## config.mk

```make
export PLATFORM = asap7
export DESIGN_NAME = alu_sequencer
export DESIGN_NICKNAME = d
export VERILOG_FILES = /design/src/rtl/alu_sequencer.sv
export SDC_FILE = /design/constraint.sdc
export NUM_CORES = 1
export LEC_CHECK = 0
export BUFFER_PORTS_ARGS = -buffer_cell BUFx3_ASAP7_75t_R
export CAP_MARGIN = 20
export CORE_UTILIZATION = 35
export CORNER = TC
export DETAILED_ROUTE_END_ITERATION = 12
export HOLD_SLACK_MARGIN = 10.0
export SLEW_MARGIN = 10
export SYNTH_ARGS = -nofsm -noshare
export SYNTH_HDL_FRONTEND = slang
export SYNTH_SLANG_ARGS = --single-unit
```

## constraint.sdc

```tcl
# times in ps, capacitances in fF
create_clock -name clk -period 958 [get_ports clk]
set_input_delay 47.9 -clock clk [delete_from_list [all_inputs] [get_ports clk]]
set_output_delay 47.9 -clock clk [all_outputs]
set_load 2 [all_outputs]
```

## src/rtl/alu_sequencer.sv

```systemverilog
// Initiator for a combinational 32-bit ALU: valid/ready requests in, registered results out.
// MUL is built from MUL_STEPS shift-add iterations through the ALU's add operation.
module alu_sequencer #(
  parameter int unsigned MUL_STEPS = 32
) (
  input  logic        clk,
  input  logic        reset,
  input  logic        req_valid,
  output logic        req_ready,
  input  logic [2:0]  req_op,
  input  logic [31:0] req_a,
  input  logic [31:0] req_b,
  output logic [31:0] alu_a,
  output logic [31:0] alu_b,
  output logic [2:0]  alu_op,
  input  logic [31:0] alu_c,
  output logic        resp_valid,
  input  logic        resp_ready,
  output logic [31:0] resp_data,
  output logic        resp_err,
  output logic        busy
);

  localparam int unsigned W     = 32;
  localparam int unsigned OP_W  = 3;
  localparam int unsigned CNT_W = (MUL_STEPS > 1) ? $clog2(MUL_STEPS) : 1;

  localparam logic [OP_W-1:0] OP_ADD = OP_W'(0);
  localparam logic [OP_W-1:0] OP_MUL = OP_W'(6);
  localparam logic [OP_W-1:0] OP_ILL = OP_W'(7);

  typedef enum logic [1:0] {IDLE, EXEC, MUL, RESP} state_t;

  state_t           state;
  logic [W-1:0]     a_r;
  logic [W-1:0]     b_r;
  logic [OP_W-1:0]  op_r;
  logic [W-1:0]     acc;
  logic [W-1:0]     mcand;
  logic [W-1:0]     mplier;
  logic [CNT_W-1:0] cnt;

  // Sequencer state, operand latches and the registered response
  always_ff @(posedge clk or posedge reset) begin
    if (reset) begin
      state      <= IDLE;
      a_r        <= '0;
      b_r        <= '0;
      op_r       <= '0;
      acc        <= '0;
      mcand      <= '0;
      mplier     <= '0;
      cnt        <= '0;
      resp_valid <= 1'b0;
      resp_data  <= '0;
      resp_err   <= 1'b0;
    end else begin
      case (state)
        IDLE: begin
          if (req_valid) begin
            a_r  <= req_a;
            b_r  <= req_b;
            op_r <= req_op;
            if (req_op == OP_MUL) begin
              acc    <= '0;
              mcand  <= req_a;
              mplier <= req_b;
              cnt    <= '0;
              state  <= MUL;
            end else if (req_op == OP_ILL) begin
              resp_data  <= '0;
              resp_err   <= 1'b1;
              resp_valid <= 1'b1;
              state      <= RESP;
            end else begin
              state <= EXEC;
            end
          end
        end
        EXEC: begin
          resp_data  <= alu_c;
          resp_err   <= 1'b0;
          resp_valid <= 1'b1;
          state      <= RESP;
        end
        MUL: begin
          // Fixed-length loop: no early exit when the multiplier runs out of ones
          acc    <= alu_c;
          mcand  <= mcand << 1;
          mplier <= mplier >> 1;
          cnt    <= cnt + CNT_W'(1);
          if (cnt == CNT_W'(MUL_STEPS - 1)) begin
            resp_data  <= alu_c;
            resp_err   <= 1'b0;
            resp_valid <= 1'b1;
            state      <= RESP;
          end
        end
        RESP: begin
          if (resp_ready) begin
            resp_valid <= 1'b0;
            state      <= IDLE;
          end
        end
        default: state <= IDLE;
      endcase
    end
  end

  // ALU drive depends on registered state only; ops 6/7 never reach alu_op
  always_comb begin
    alu_a  = '0;
    alu_b  = '0;
    alu_op = OP_ADD;
    case (state)
      EXEC: begin
        alu_a  = a_r;
        alu_b  = b_r;
        alu_op = op_r;
      end
      MUL: begin
        alu_a  = acc;
        alu_b  = mplier[0] ? mcand : '0;
        alu_op = OP_ADD;
      end
      default: ;
    endcase
  end

  assign req_ready = (state == IDLE);
  assign busy      = (state != IDLE);

endmodule
```

# Word level (Yosys, flattened, before mapping)
# Cells that the tools add are included.
# Widths: inputs -> output; s select.
# op_classes
n_mux	35
n_eq_ne	12
addsub	1
n_reduce_logical	9
# op_table
op	count
$mux 32	11
$pmux 32 s2	5
$pmux 32 s3	1
$mux 2	5
$mux 5	2
$pmux 5 s2	1
$reduce_and 5->1	2
$ne 2x2->1 const B	4
$pmux 2 s4	1
$eq 3x3->1 const B	2
$mux 1	6
$reduce_and 3->1	2
$add 5x1->5 const B	1
$eq 5x5->1 const B	1
$eq 2x2->1 const B	2
$ne 2x1->1 const B	2
$pmux 1 s4	1
$reduce_bool 2->1	2
$mux 3	1
$pmux 1 s3	1
$reduce_bool 3->1	1
$eq 2x1->1 const B	1
$logic_not 2->1	1
$reduce_and 2->1	1
# totals
regBits	204
output_inout_bits	103
in_bits	103
elab_cells	68

# Longest topological paths before layout
# Gate-level depths: netlist of run 1.
# logic_depth
word_depth	5
depth_mapped	7
mapped_depth_nobuf	5

# Least setup slack after synthesis of run 1
# OpenSTA, ideal clock, no wires.
# synth_path
kind	reg-to-output
startpoint	reg state[1]
endpoint	out alu_b[24]
setup_slack_ps	677.5
n_path_buf	3
arrival_time_ps	232.6
path_stages_with_launch	6
t_required_ps	910.1
cell_sequence	DFFASRHQNx1 BUFx3 NAND2x1 BUFx2 BUFx3 OAI22x1
# synth_between
elab_chain_cells	2
elab_cells_between_ends	3
classes_between	eq/ne: 2; mux: 1
# synth_lines
element	line_no	source
from (decl)	34	state_t state;
from (signal assigned)	46	state <= IDLE;
from (signal assigned)	69	state <= MUL;
from (signal assigned)	74	state <= RESP;
$eq 2x2->1 / $eq 2x1->1 (equally long branches)	115	case (state)
$pmux 32 s2 (*)	115	
to (decl)	14	output logic [31:0] alu_b,
# Every way passes the cells marked *; elsewhere a longest branch is shown, timed or not.

# Worst setup path after layout of run 1
# layout_path
startpoint	reg state[1]
endpoint	out alu_b[4]
# The elaborated chain is that of the path after synthesis.

==> summary.txt, run 1 <==
Routing
  – DRT iter0 DRCs: 407
  – Antenna Nets Post-Route: 0
  – Vias: 12700
  – Final wirelength: 4.251 mm
  – WL M2: 1.758 mm
  – Via density per instance: 7.249
  – Routed wl M4: 348 µm
  – DRT Pass-1 Iters: 5
  – M3 wire len: 1.996 mm
  – WL/cell: 2.426 µm
  – DRC errors left: 0

Clock network
  – Clock root cell: BUFx8
  – H-tree levels: 1
  – Clock tree sinks: 204
  – CTS clock-pin slew for the worst setup and hold paths: 16 ps
  – CTS buffer count: 14
  – Postcts setup bufs: 0
  – Skew-Pair Late Insertion Delay: 83 ps
  – CTS tree: done
  – Clock Path Buffers: 3

Critical path
  – Maximum net fanout on the critical path: 99
  – CP endpoint kind: output port
  – Reg-to-reg slack, setup: 521 ps
  – FF-to-FF path depth: 5
  – Startpoint Class: flip-flop
  – Most used cell, CP: BUFx3
  – Worst Path Required: 910 ps
  – Setup Crit Path Kind: flip-flop to output port
  – Worst EP arrival: 530 ps
  – Slowest-stage cell, CP: OR3x1
  – Cells along the critical path: BUFx6f > OR3x1 > BUFx3 > OAI22x1 > BUFx3
  – CP max stage delay: 107 ps

Global routing
  – First-pass GRT wire length: 6.468 mm
  – GRT Residual Overflow: 0
  – Number of global-route vias before repair: 11183
  – Tot GR Track Use: 8.975%
  – Largest net degree at the start of global routing: 135

Place
  – Pre-CTS setup slack: 440.5 ps
  – PortBufs: 205
  – DP HPWL: 2.826 mm
  – Final Wtd Congestion: 0.5343

Timing
  – Worst Clk Skew: 7.565 ps
  – Highest clock rate: 1731 MHz
  – Setup TNS: 0 ps
  – Slew HR: 7.566%
  – Period utilisation layout: 60.31%
  – Final WS setup: 380.2 ps
  – Period minus WS final: 577.8 ps
  – Worst-Margin Slew: 295.8 ps
  – Final hold violations: 0
  – Slew Limit Fails: 0
  – RSZ-0062 raised after global routing: false
  – # setup viols final: 0

Cells and area
  – Net count, final: 1689
  – Area grow syn2layout: 26.64%
  – # diodes: 0
  – Share of cells above drive strength 1: 38.27%

Floorplan
  – FP Rows: 79
  – Initial cell density of the core: 35.54%
  – Die Ht: 23.60 µm
  – Full die area: 557.1 µm²
  – Die Span X: 23.60 µm
  – Core Region: 459.6 µm²
  – IO Count: 206

Logic synthesis
  – Avg Inst Size Synth: 0.1518 µm²
  – Synth Instances: 1076
  – Synthesis-stage register bit count: 204
  – Register area share after synthesis: 47.34%
  – Synth warn: 1
  – Count of different cell masters after synthesis: 33
  – Mapped cell area: 163.3 µm²

Job
  – Max capacitance violation total: 0

Power
  – Worst vdd ir: 2.369 mV
  – PD cells: 7578 nW/µm²
  – LEAKAGE: 147.0 nW

Hold path
  – Worst hold path stage count: 4
  – Hold Crit Class: primary input to flip-flop

Outcome
  – Outcome: finished, final reports clean
==> cell usage in the layout (no fill, tap or decap), types with 32 or more instances in the layout <==
cell type	count
AO21x1	52
TIEHIx1	204
INVx1	73
BUFx3	212
NAND2x1	132
AO221x1	38
OAI22x1	67
AND3x1	115
DFFASRHQNx1	204
BUFx2	171
AOI21x1	47
OA21x2	115
AND2x2	35
OAI21x1	32
==> flip-flops by register name (all words and copies together), names as in the netlist <==
signal      cells
op_r            3
b_r            32
resp_err        1
a_r            32
mcand          32
resp_data      32
cnt             5
state           2
resp_valid      1
mplier         32
acc            32
==> synth_stat cells (all sizes together) <==
library cell,n,area share (%)
AND4,1,0.062
BUF,99,5.3
OR5,1,0.071
OR3,3,0.16
OAI22,67,6.0
NOR2,10,0.61
AND2,35,1.9
AO21,53,2.8
INV,77,2.1
NAND2,136,7.4
NOR3,1,0.098
OA211,1,0.071
TIEHI,1,0.027
DFFASRHQN,204,47
AO221,68,6.3
OAI21,32,2.3
AOI21,47,3.4
OR2,2,0.11
OA22,2,0.18
AO32,1,0.071
NAND3,1,0.098
OA21,115,7.2
AND3,115,6.2
AO22,2,0.16
OR4,2,0.12
==> kinds of logic (layout without fill, tap and decap cells) <==
kind of cell    Yosys count  in the layout  synth area share, %
compound gates          388            388                28.47
other cells               1            204              0.02678
buf+inv                 176            491                7.373
simple gates            307            307                16.79
flops                   204            204                47.34
==> critical path, delay by kind of cell, from the launching register on <==
kind | cells | cell delay (ps)
buf+inv | 3 | 133
compound gates | 1 | 31
flops | 1 | 82
simple gates | 1 | 107
==> timing repair <==
item,in CTS,in global routing
hold buffers,167,3
endpoints found under the hold margin,169,3
resized for setup,0,0
==> final timing paths <==
kind                                   startpoint                        end
setup / recovery             state[1]$_DFFE_PP0P_                   alu_b[4]
hold / removal                          req_valid     resp_valid$_DFFE_PP0P_
setup reg to reg             state[1]$_DFFE_PP0P_  resp_data[20]$_DFFE_PP0P_
hold reg to reg            mplier[16]$_DFFE_PP0P_     mplier[16]$_DFFE_PP0P_
max in group asynchronous                   reset     mplier[16]$_DFFE_PP0P_
min in group asynchronous                   reset   resp_data[6]$_DFFE_PP0P_
==> power breakdown <==
part	switching (mW)	internal, mW
combinational	0.412	0.398
clock	0.0933	0.125
sequential	0.110	0.430
==> per-layer routing <==
layer	vias up	track usage, %	part of all wire [%]
M5	0	1.897	3.5
M3	711	17.30	47
M2	7242	22.98	41
M7	-	0	0
M6	0	0	0
M4	147	1.872	8.2
M1	4600	-	-
==> metrics by stage <==
step	cell area (µm²)	hold slack, ps	power [mW]	instances	utilization [%]
4_1_cts	205.6	10.21	1.568	1746	44.73
6_report	206.9	14.17	1.568	1752	45.01
3_5_place_dp	187.6	57.21	1.338	1555	40.81
5_1_grt	206.9	10.19	1.627	1752	45.01
3_3_place_gp	187.6	57.27	1.331	1555	40.81
2_1_floorplan	172.2	55.28	1.179	1279	-
==> final cells by class <==
type | instances | area, µm²
Fill cell | 2321 | 252.7
Tie cell | 204 | 8.923
Tap cell | 158 | 4.607
Clock inverter | 1 | 0.07290
Sequential cell | 204 | 77.33
Inverter | 77 | 3.485
Clock buffer | 23 | 5.759
Multi-Input combinational cell | 695 | 73.94
Timing Repair Buffer | 390 | 32.75
Note: power is estimated with default switching activity, not from simulation.
==> run 2: changes to the inputs <==
==> constraint.sdc (replaced) <==
# times in ps, capacitances in fF
create_clock -name clk -period 509 [get_ports clk]
set_input_delay 25.45 -clock clk [delete_from_list [all_inputs] [get_ports clk]]
set_output_delay 25.45 -clock clk [all_outputs]
set_load 2 [all_outputs]
==> run 2 against run 1 <==
Clock power increased by 79%. Total power increased by 93%. Critical path type unchanged. Non-clock buffer count increased by 128. Largest power group unchanged. Critical endpoint is now alu_b[6]. Via count increased by 6.2%.
==> summary.txt, run 2 (same netlist as run 1, synthesis figures left out) <==
Outcome
  – Outcome: finished, final reports clean

Timing
  – # setup viols final: 0
  – RSZ-0062 raised after global routing: false
  – Slew HR: 18.51%
  – Final hold violations: 0
  – Slew Limit Fails: 0
  – Period minus WS final: 466.7 ps
  – Worst Clk Skew: 6.715 ps
  – Highest clock rate: 2143 MHz
  – Worst-Margin Slew: 260.8 ps
  – Period utilisation layout: 91.69%
  – Setup TNS: 0 ps

Critical path
  – Cells along the critical path: BUFx6f > OR3x1 > BUFx3 > OAI22x1 > BUFx3
  – Most used cell, CP: BUFx3
  – Worst EP arrival: 441 ps
  – Startpoint Class: flip-flop
  – Setup Crit Path Kind: flip-flop to output port
  – Slowest-stage cell, CP: DFFASRHQNx1
  – CP bufs+invs: 3
  – CP endpoint kind: output port
  – CP max stage delay: 93 ps
  – Worst Path Required: 484 ps
  – WP depth: 5
  – Cell family with most CP delay: buffers and inverters
  – FF-to-FF path depth: 6
  – Maximum net fanout on the critical path: 97

Routing
  – DRC errors left: 0
  – WL/cell: 2.346 µm
  – Final wirelength: 4.411 mm
  – Via density per instance: 7.175
  – DRT iter0 DRCs: 430
  – DRT Pass-1 Iters: 4
  – Antenna Nets Post-Route: 0
  – Vias: 13489

Clock network
  – CTS clock-pin slew for the worst setup and hold paths: 17 ps
  – Clock tree sinks: 204
  – CTS buffer count: 14
  – H-tree levels: 1
  – Clock root cell: BUFx8
  – Skew-Pair Late Insertion Delay: 82 ps
  – Clock Path Buffers: 3
  – CTS tree: done
  – Postcts setup bufs: 0

Cells and area
  – Fill cell total of the finished layout: 2366
  – # diodes: 0
  – Final Instance Count excl. Fillers: 1880
  – Area grow syn2layout: 31.98%
  – Commonest non-fill, non-tap cell in the layout: BUFx2
  – Net count, final: 1817
  – Most frequent cells in the layout: BUFx2 (297), BUFx3 (216), DFFASRHQNx1 (204), TIEHIx1 (204), NAND2x1 (132)
  – Share of cells above drive strength 1: 42.86%

Job
  – Max capacitance violation total: 0

Place
  – PortBufs: 205
  – Final Wtd Congestion: 0.5389
  – DP HPWL: 2.847 mm
  – Dpl cells: 1560

Power
  – PD cells: 14040 nW/µm²
  – LEAKAGE: 155.2 nW
  – Worst vdd ir: 4.924 mV

Global routing
  – GRT Residual Overflow: 0
  – Largest net degree at the start of global routing: 129
  – First-pass GRT wire length: 6.697 mm
  – Tot GR Track Use: 9.254%
  – Number of global-route vias before repair: 11997

Hold path
  – Hold Crit Class: primary input to flip-flop
  – Worst hold path stage count: 5

Floorplan
  – Die Span X: 23.60 µm
  – Die Ht: 23.60 µm
  – Initial cell density of the core: 35.54%
  – Full die area: 557.1 µm²
  – FP Rows: 79
  – IO Count: 206
  – Core Region: 459.6 µm²
==> run 2: tightest hold or removal path, cell delays in order <==
cell    delay [ps]
BUFx2           15
BUFx3           16
BUFx2           18
AND3x1          18
AO21x1          19
==> run 2: cell type report <==
| class | count | area (µm²) | area share (%) |
|---|---|---|---|
| Inverter | 77 | 3.514 | 1.630 |
| Tap cell | 158 | 4.607 | 2.137 |
| Tie cell | 204 | 8.923 | 4.139 |
| Multi-Input combinational cell | 695 | 73.94 | 34.30 |
| Clock inverter | 3 | 0.2187 | 0.1014 |
| Sequential cell | 204 | 77.33 | 35.87 |
| Timing Repair Buffer | 518 | 41.83 | 19.40 |
| Clock buffer | 21 | 5.220 | 2.421 |
==> run 2: final timing paths <==
check / from / endpoint / slack [ps]
max: state[1]$_DFFE_PP0P_ / alu_b[6] / 42
max reg2reg: state[0]$_DFFE_PP0P_ / b_r[14]$_DFFE_PP0P_ / 101
min: alu_c[20] / acc[20]$_DFFE_PP0P_ / 14
min reg2reg: mplier[7]$_DFFE_PP0P_ / mplier[7]$_DFFE_PP0P_ / 56
min in group asynchronous: reset / resp_data[8]$_DFFE_PP0P_ / 15
max in group asynchronous: reset / a_r[0]$_DFFE_PP0P_ / 285
==> run 2: report_power, final <==
| part | leakage (nW) | internal [mW] | total (mW) | switching (mW) |
|---|---|---|---|---|
| logic | 110 | 0.821 | 1.62 | 0.794 |
| registers | 36.7 | 0.809 | 1.02 | 0.214 |
| clock network | 8.18 | 0.214 | 0.390 | 0.176 |
==> run 2: what timing repair did <==
action / in CTS / in global routing
hold endpoints to repair: 308 / 61
hold buffers: 293 / 2
resized for setup: 0 / 0
==> run 2: routing by layer <==
| layer | track usage [%] | up-vias | wire (µm) | share of wire [%] |
|---|---|---|---|---|
| M6 | 0 | 0 | 0 | 0 |
| M2 | 24.09 | 7708 | 1851 | 42 |
| M5 | 2.148 | 2 | 161 | 3.6 |
| M4 | 1.484 | 145 | 342 | 7.8 |
| M7 | 0 | - | 0 | 0 |
| M3 | 17.72 | 778 | 2055 | 47 |
| M1 | - | 4856 | - | - |
==> run 2: stage by stage <==
| stage | util (%) | setup slack, ps | hold slack [ps] | cell area, µm² | total power, mW |
|---|---|---|---|---|---|
| floorplan | - | 212.2 | 33.34 | 172.2 | 2.216 |
| global placement | 40.95 | 137.6 | 51.82 | 188.2 | 2.511 |
| detailed placement | 40.95 | 134.5 | 52.32 | 188.2 | 2.522 |
| CTS | 46.78 | 46.85 | 10.06 | 215.0 | 3.035 |
| global route | 46.91 | 18.09 | 10.95 | 215.6 | 3.143 |
| finish | 46.91 | 42.28 | 14.13 | 215.6 | 3.028 |
